## src/rtl/pic16f84_pc_unit.sv

```systemverilog
// rtl/pic16f84_pc_unit.sv - PIC16F84 Q-phase sequencer, program counter and 8-level return stack
// Controls are sampled only at the Q4 commit edge; the PC then holds steady for a whole instruction cycle.
module pic16f84_pc_unit #(
   parameter int                    PC_WIDTH     = 13,
   parameter int                    STACK_DEPTH  = 8,
   parameter logic [PC_WIDTH-1:0]   RESET_VECTOR = '0,
   localparam int                   SP_W         = $clog2(STACK_DEPTH)
) (
   input  logic                clk,
   input  logic                rst_n,
   input  logic                run,
   input  logic                goto_en,
   input  logic                call_en,
   input  logic                ret_en,
   input  logic                skip_en,
   input  logic                pcl_we,
   input  logic [10:0]         target,
   input  logic [7:0]          pcl_data,
   input  logic [4:0]          pclath,
   output logic                q1,
   output logic                q2,
   output logic                q3,
   output logic                q4,
   output logic [PC_WIDTH-1:0] pc_out,
   output logic                fetch_valid,
   output logic [SP_W-1:0]     stack_ptr
);

   typedef enum logic [3:0] {
      PH_Q1 = 4'b0001,
      PH_Q2 = 4'b0010,
      PH_Q3 = 4'b0100,
      PH_Q4 = 4'b1000
   } phase_t;

   phase_t              phase_q, phase_d;
   logic [PC_WIDTH-1:0] pc_q, pc_d;
   logic                fv_q, fv_d;
   logic [SP_W-1:0]     sp_q, sp_d;
   logic [PC_WIDTH-1:0] stack_q [STACK_DEPTH];
   logic                push_en;
   logic [PC_WIDTH-1:0] pc_inc;
   logic [SP_W-1:0]     sp_dec;
   logic [PC_WIDTH-1:0] jump_pc;
   logic [PC_WIDTH-1:0] pcl_pc;

   assign pc_inc  = pc_q + 1'b1;
   assign sp_dec  = sp_q - 1'b1;
   assign jump_pc = PC_WIDTH'({pclath[4:3], target});
   assign pcl_pc  = PC_WIDTH'({pclath, pcl_data});

   always_comb begin
      phase_d = phase_q;
      pc_d    = pc_q;
      fv_d    = fv_q;
      sp_d    = sp_q;
      push_en = 1'b0;
      if (run) begin
         unique case (phase_q)
            PH_Q1:   phase_d = PH_Q2;
            PH_Q2:   phase_d = PH_Q3;
            PH_Q3:   phase_d = PH_Q4;
            PH_Q4: begin
               phase_d = PH_Q1;
               // A flushed (NOP) slot cannot branch, so its controls are discarded.
               if (!fv_q) begin
                  pc_d = pc_inc;
                  fv_d = 1'b1;
               end else if (ret_en) begin
                  pc_d = stack_q[sp_dec];
                  sp_d = sp_dec;
                  fv_d = 1'b0;
               end else if (call_en) begin
                  push_en = 1'b1;
                  sp_d    = sp_q + 1'b1;
                  pc_d    = jump_pc;
                  fv_d    = 1'b0;
               end else if (goto_en) begin
                  pc_d = jump_pc;
                  fv_d = 1'b0;
               end else if (pcl_we) begin
                  pc_d = pcl_pc;
                  fv_d = 1'b0;
               end else if (skip_en) begin
                  pc_d = pc_inc;
                  fv_d = 1'b0;
               end else begin
                  pc_d = pc_inc;
                  fv_d = 1'b1;
               end
            end
            default: phase_d = PH_Q1;
         endcase
      end
   end

   always_ff @(posedge clk) begin
      if (!rst_n) begin
         phase_q <= PH_Q1;
         pc_q    <= RESET_VECTOR;
         fv_q    <= 1'b0;
         sp_q    <= '0;
         for (int i = 0; i < STACK_DEPTH; i++) begin
            stack_q[i] <= '0;
         end
      end else begin
         phase_q <= phase_d;
         pc_q    <= pc_d;
         fv_q    <= fv_d;
         sp_q    <= sp_d;
         // pc_q already points past the CALL, so it is the return address.
         if (push_en) begin
            stack_q[sp_q] <= pc_q;
         end
      end
   end

   assign q1          = phase_q[0];
   assign q2          = phase_q[1];
   assign q3          = phase_q[2];
   assign q4          = phase_q[3];
   assign pc_out      = pc_q;
   assign fetch_valid = fv_q;
   assign stack_ptr   = sp_q;

endmodule

```

## config.mk

```make
export PLATFORM = ihp-sg13g2
export DESIGN_NAME = pic16f84_pc_unit
export DESIGN_NICKNAME = d
export VERILOG_FILES = /design/src/rtl/pic16f84_pc_unit.sv
export SDC_FILE = /design/constraint.sdc
export NUM_CORES = 1
export LEC_CHECK = 0
export BUFFER_PORTS_ARGS = -buffer_cell sg13g2_buf_2
export CAP_MARGIN = 20
export CORE_ASPECT_RATIO = 1.2
export CORE_MARGIN = 18
export CORE_UTILIZATION = 45
export CTS_BUF_LIST = sg13g2_buf_2 sg13g2_buf_4 sg13g2_buf_8
export DETAILED_ROUTE_END_ITERATION = 12
export PLACE_DENSITY = 0.66
export REMOVE_ABC_BUFFERS = 1
export SYNTH_ARGS = -nofsm -noshare
export SYNTH_HDL_FRONTEND = slang
export SYNTH_SLANG_ARGS = --single-unit
```

## constraint.sdc

```tcl
create_clock -name clk -period 1.45 [get_ports clk]
set_clock_uncertainty 0.05 [all_clocks]
set_input_delay 0.29 -clock clk [delete_from_list [all_inputs] [get_ports clk]]
set_output_delay 0.29 -clock clk [all_outputs]
set_load 0.005 [all_outputs]
```

# --- Word-level counts from Yosys, hierarchy flattened ---
# Memory sizes are Yosys's and may differ from the RTL's.
# Cells that the tools add are included.
op_classes:
  addsub: 3
  n_eq_ne: 4
  n_mux: 26
  n_reduce_logical: 4
ops:
  columns: ["cell", "n"]
  rows:
  - ["$mux 13", 6]
  - ["$mux 1", 16]
  - ["$add 13x1->13 const B", 1]
  - ["$reduce_or 13->1", 1]
  - ["$pmux 4 s3", 1]
  - ["$mux 3", 3]
  - ["$eq 4x1->1 const B", 1]
  - ["$eq 4x2->1 const B", 1]
  - ["$eq 4x3->1 const B", 1]
  - ["$eq 4x4->1 const B", 1]
  - ["$reduce_and 4->1", 1]
  - ["$add 3x1->3 const B", 1]
  - ["$sub 3x1->3 const B", 1]
  - ["$reduce_and 2->1", 1]
  - ["$reduce_bool 2->1", 1]
totals:
  regBits: 21
  ram_bits: 104
  inputBits: 32
  output_inout_bits: 21
  wordCells: 42
  n_memories: 1
mem_list:
  columns: ["memory", "words", "word_bits", "read_ports", "rd_ports_with_merged_regs", "wr", "line_no", "rtl"]
  rows:
  - ["stack_q", 8, 13, 1, 0, 8, "40", "logic [PC_WIDTH-1:0] stack_q [STACK_DEPTH];"]

# --- Depth between registers and ports, before layout ---
depth:
  ltp_word: 10
  depth_mapped: 9
  ltp_nobuf: 6

# --- Worst setup path before layout ---
# Ideal clock, no wire load.
synth_timing:
  kind: "input-to-reg"
  start: "input port run"
  end: "memory stack_q[7][9]"
  arrival_ps: 1222
  required_time_ps: 1273
  slack_ps: 51
  cell_stages: 8
  cell_sequence: "nor2b_2 > nand4_1 > or3_1 > nor2_2 > buf_8 > buf_16 > nand2_2 > o21ai_1"
synth_lines:
  columns: ["item", "line_no", "rtl"]
  rows:
  - ["start: declaration", "11", "input logic run,"]
  - ["end: declaration", "40", null]

==> out/metrics.yaml <==
yosys:
  synthDistinctLibCells: 35
  netlist_area_um2: 13100
  synth_warnings: 1
  yosys.area.top_type: "dfrbpq_1"
  synthTopCellsByArea: "dfrbpq_1, nand2_1, o21ai_1"
  synth_top_area_share_pct: 46.8
  synth-seq-cells: 125
  ys_top_cells_by_count: "nand2_1, o21ai_1, dfrbpq_1"
  synth_seq_area_share_pct: 46.8
  postSynthAreaPerCell_um2: 16.6
  synth_ff_type: "dfrbpq_1"
  yosysMostFrequentCell: "nand2_1"
  synthCells: 787
drt:
  drtIter0Drc: 290
  wl_metal2_um: 14900
  totalWireLength_um: 27600
  top_layer: "Metal5"
  num_vias: 6227
  drt_pass1_iterations: 4
  drc: 0
  ant_nets: 0
  wl_metal4_um: 979
  via_per_inst: 5.68
  drt-wirelength-per-cell_um: 25.2
  metal3_wirelength_um: 11600
min_path:
  hold_depth: 4
  worstHoldPathType: "primary input to flop"
  hold_path_startpoint: "skip_en"
  holdPathEnd: "fetch_valid$_SDFFE_PN0P_"
die:
  nWellTaps: 0
  initial_core_util_pct: 45.6
  rows: 49
  core-area_um2: 28700
  io_pins: 53
  dieArea_um2: 42700
  die_h_um: 223
  dieWidth_um: 192
setup_path:
  r2r_cells: 8
  path_cells: "nor2b_2 > nand4_1 > buf_2 > or3_1 > nor2b_2 > buf_4 > nand2_1 > o21ai_1"
  r2r_slack_ns: 0.08
  slowest_delay_ns: 0.22
  critPathMaxFanout: 8
  cp-start-kind: "flop"
  critPathArrivalTime_ns: 1.48
  critical_path_required_ns: 1.56
  cp_common_cell: "nor2b_2"
  rr_endpoint: "stack_q[6][4]$_SDFFCE_PN0P_"
  r2r_start: "phase_q[2]$_SDFFE_PN0P_"
  slowest_stage: "or3_1"
  cp-end-kind: "flop"
  worstSetupPathType: "flop to flop"
sta:
  setup_tns_ns: 0
  rsz0062_at_grt: "no"
  layout_min_cycle_time_ns: 1.37
  hold_viol: 0
  drv_fanout: 1
  tightestPinTransition_ns: 0.261
  holdWs_ns: 0.208
  maxSlewViolCount: 0
  finalCritPeriodShare_pct: 94.6
  slew_headroom_pct: 89.6
  worst_slack_ns: 0.0785
  max_freq_ghz: 0.729
  finalSetupViolations: 0
place:
  gp_congestion: 0.463
  post-place-ws_ns: -0.188
  hpwlAfterDp_um: 21600
  port_buffers: 52
clock_tree:
  htreeDepth: 5
  clock_sinks: 125
  cts_made_buffers: 49
  clk_pin_slew_ns: 0.02
  clock_path_buffers: 3
  clock_latency_ns: 0.31
  cts_tree: "done"
  root_buffer: "buf_8"
status:
  status: "finished with violations"
  violations: "max-fanout violations"
global_routing:
  grt_pass1_wl_um: 42300
  antenna_found_initial: 0
  grt_max_degree: 17
  grt_pass1_vias: 6274
  grtUsageTotal_pct: 8.80
  grt-ovfl-total: 0
finish:
  final_net_count: 1128
  finish.utilization_pct: 57.0
  drive_gt1_share_pct: 17.3
  antenna_cells: 0
  area_delta_synth_final_pct: 25.1
power_and_ir_drop:
  p_per_area_nw_per_um2: 522
  p_leak_nw: 865
  vdd_drop_max_mv: 15.4
  fin_total_pwr_w: 0.00854
run:
  max_cap_violations: 0
## critical path, delay by kind of cell (launching register included)
| kind | cells | cell delay, ns |
|---|---|---|
| simple gates | 5 | 0.64 |
| flops | 1 | 0.18 |
| buf+inv | 2 | 0.29 |
| compound gates | 1 | 0.06 |
## per-layer routing
| layer | vias to the layer above | track usage (%) |
|---|---|---|
| Metal1 | 3294 | - |
| Metal2 | 2805 | 22.3 |
| Metal3 | 122 | 13.5 |
| Metal4 | 6 | 0.453 |
| Metal5 | - | 0 |
## stage by stage
stage	cells	cell area [um^2]
floorplan	829	12800
global placement	1040	15100
CTS	1094	16300
finish	1097	16400
detailed placement	1040	15100
global route	1097	16400
## power breakdown
| group | switching, W | internal (W) | total [W] |
|---|---|---|---|
| combinational | 0.000141 | 0.0000706 | 0.000212 |
| sequential | 0.00000200 | 0.00468 | 0.00468 |
| clock | 0.00118 | 0.00247 | 0.00365 |
| total | 0.00132 | 0.00722 | 0.00854 |
## state kept, by name (all words and copies together) (netlist names)
signal,count
stack_q,104
pc_out,13
phase_q,4
stack_ptr,3
fetch_valid,1
## cell families after synthesis
| logic type | share of synthesized area (%) |
|---|---|
| AO/OA/AOI/OAI | 13.4 |
| XOR/XNOR | 0.887 |
| buffers and inverters | 9.68 |
| flip-flops | 46.8 |
| multiplexers | 8.49 |
| other | 0.0555 |
| AND/OR/NAND/NOR | 20.7 |
## timing repair
| action | CTS | global route |
|---|---|---|
| pin swaps | 1 | 5 |
| setup buffers | 2 | 3 |
| hold buffers | 0 | 0 |
| setup endpoints to repair | 9 | 51 |
| gates resized for setup | 1 | 9 |
## worst max path at each step
stage	startpoint	endpoint	slack (ns)	cells after the start
final	phase_q[2]$_SDFFE_PN0P_	stack_q[6][4]$_SDFFCE_PN0P_	0.08	8
after global routing	stack_ptr[1]$_SDFFE_PN0P_	pc_out[7]$_SDFFE_PN0P_	0.001	8
after CTS	pc_out[0]$_SDFFE_PN0P_	pc_out[0]	0.04	4
after detailed placement	run	stack_q[6][2]$_SDFFCE_PN0P_	-0.19	8
after global placement	run	stack_q[6][2]$_SDFFCE_PN0P_	-0.16	8
after floorplan	stack_ptr[1]$_SDFFE_PN0P_	pc_out[0]$_SDFFE_PN0P_	-0.58	6
## final cells by class
| class | instances | area, um^2 |
|---|---|---|
| Inverter | 15 | 81.6 |
| Sequential cell | 125 | 6130 |
| Fill cell | 1608 | 12300 |
| Tie cell | 125 | 907 |
| Timing Repair Buffer | 216 | 2390 |
| Clock inverter | 3 | 16.3 |
| Clock buffer | 49 | 1160 |
| Multi-Input combinational cell | 564 | 5690 |
## layout by cell type (no fill, tap or decap), types with 22 or more instances in the layout
cell / Yosys / final
nand2_1: 221 / 220
a21oi_1: 25 / 25
o21ai_1: 135 / 135
tiehi: 1 / 125
buf_1: 36 / 104
nor2_1: 26 / 26
dfrbpq_1: 125 / 123
buf_8: 19 / 82
mux4_1: 22 / 22
buf_2: 13 / 70
(Power assumes the default switching activity.)
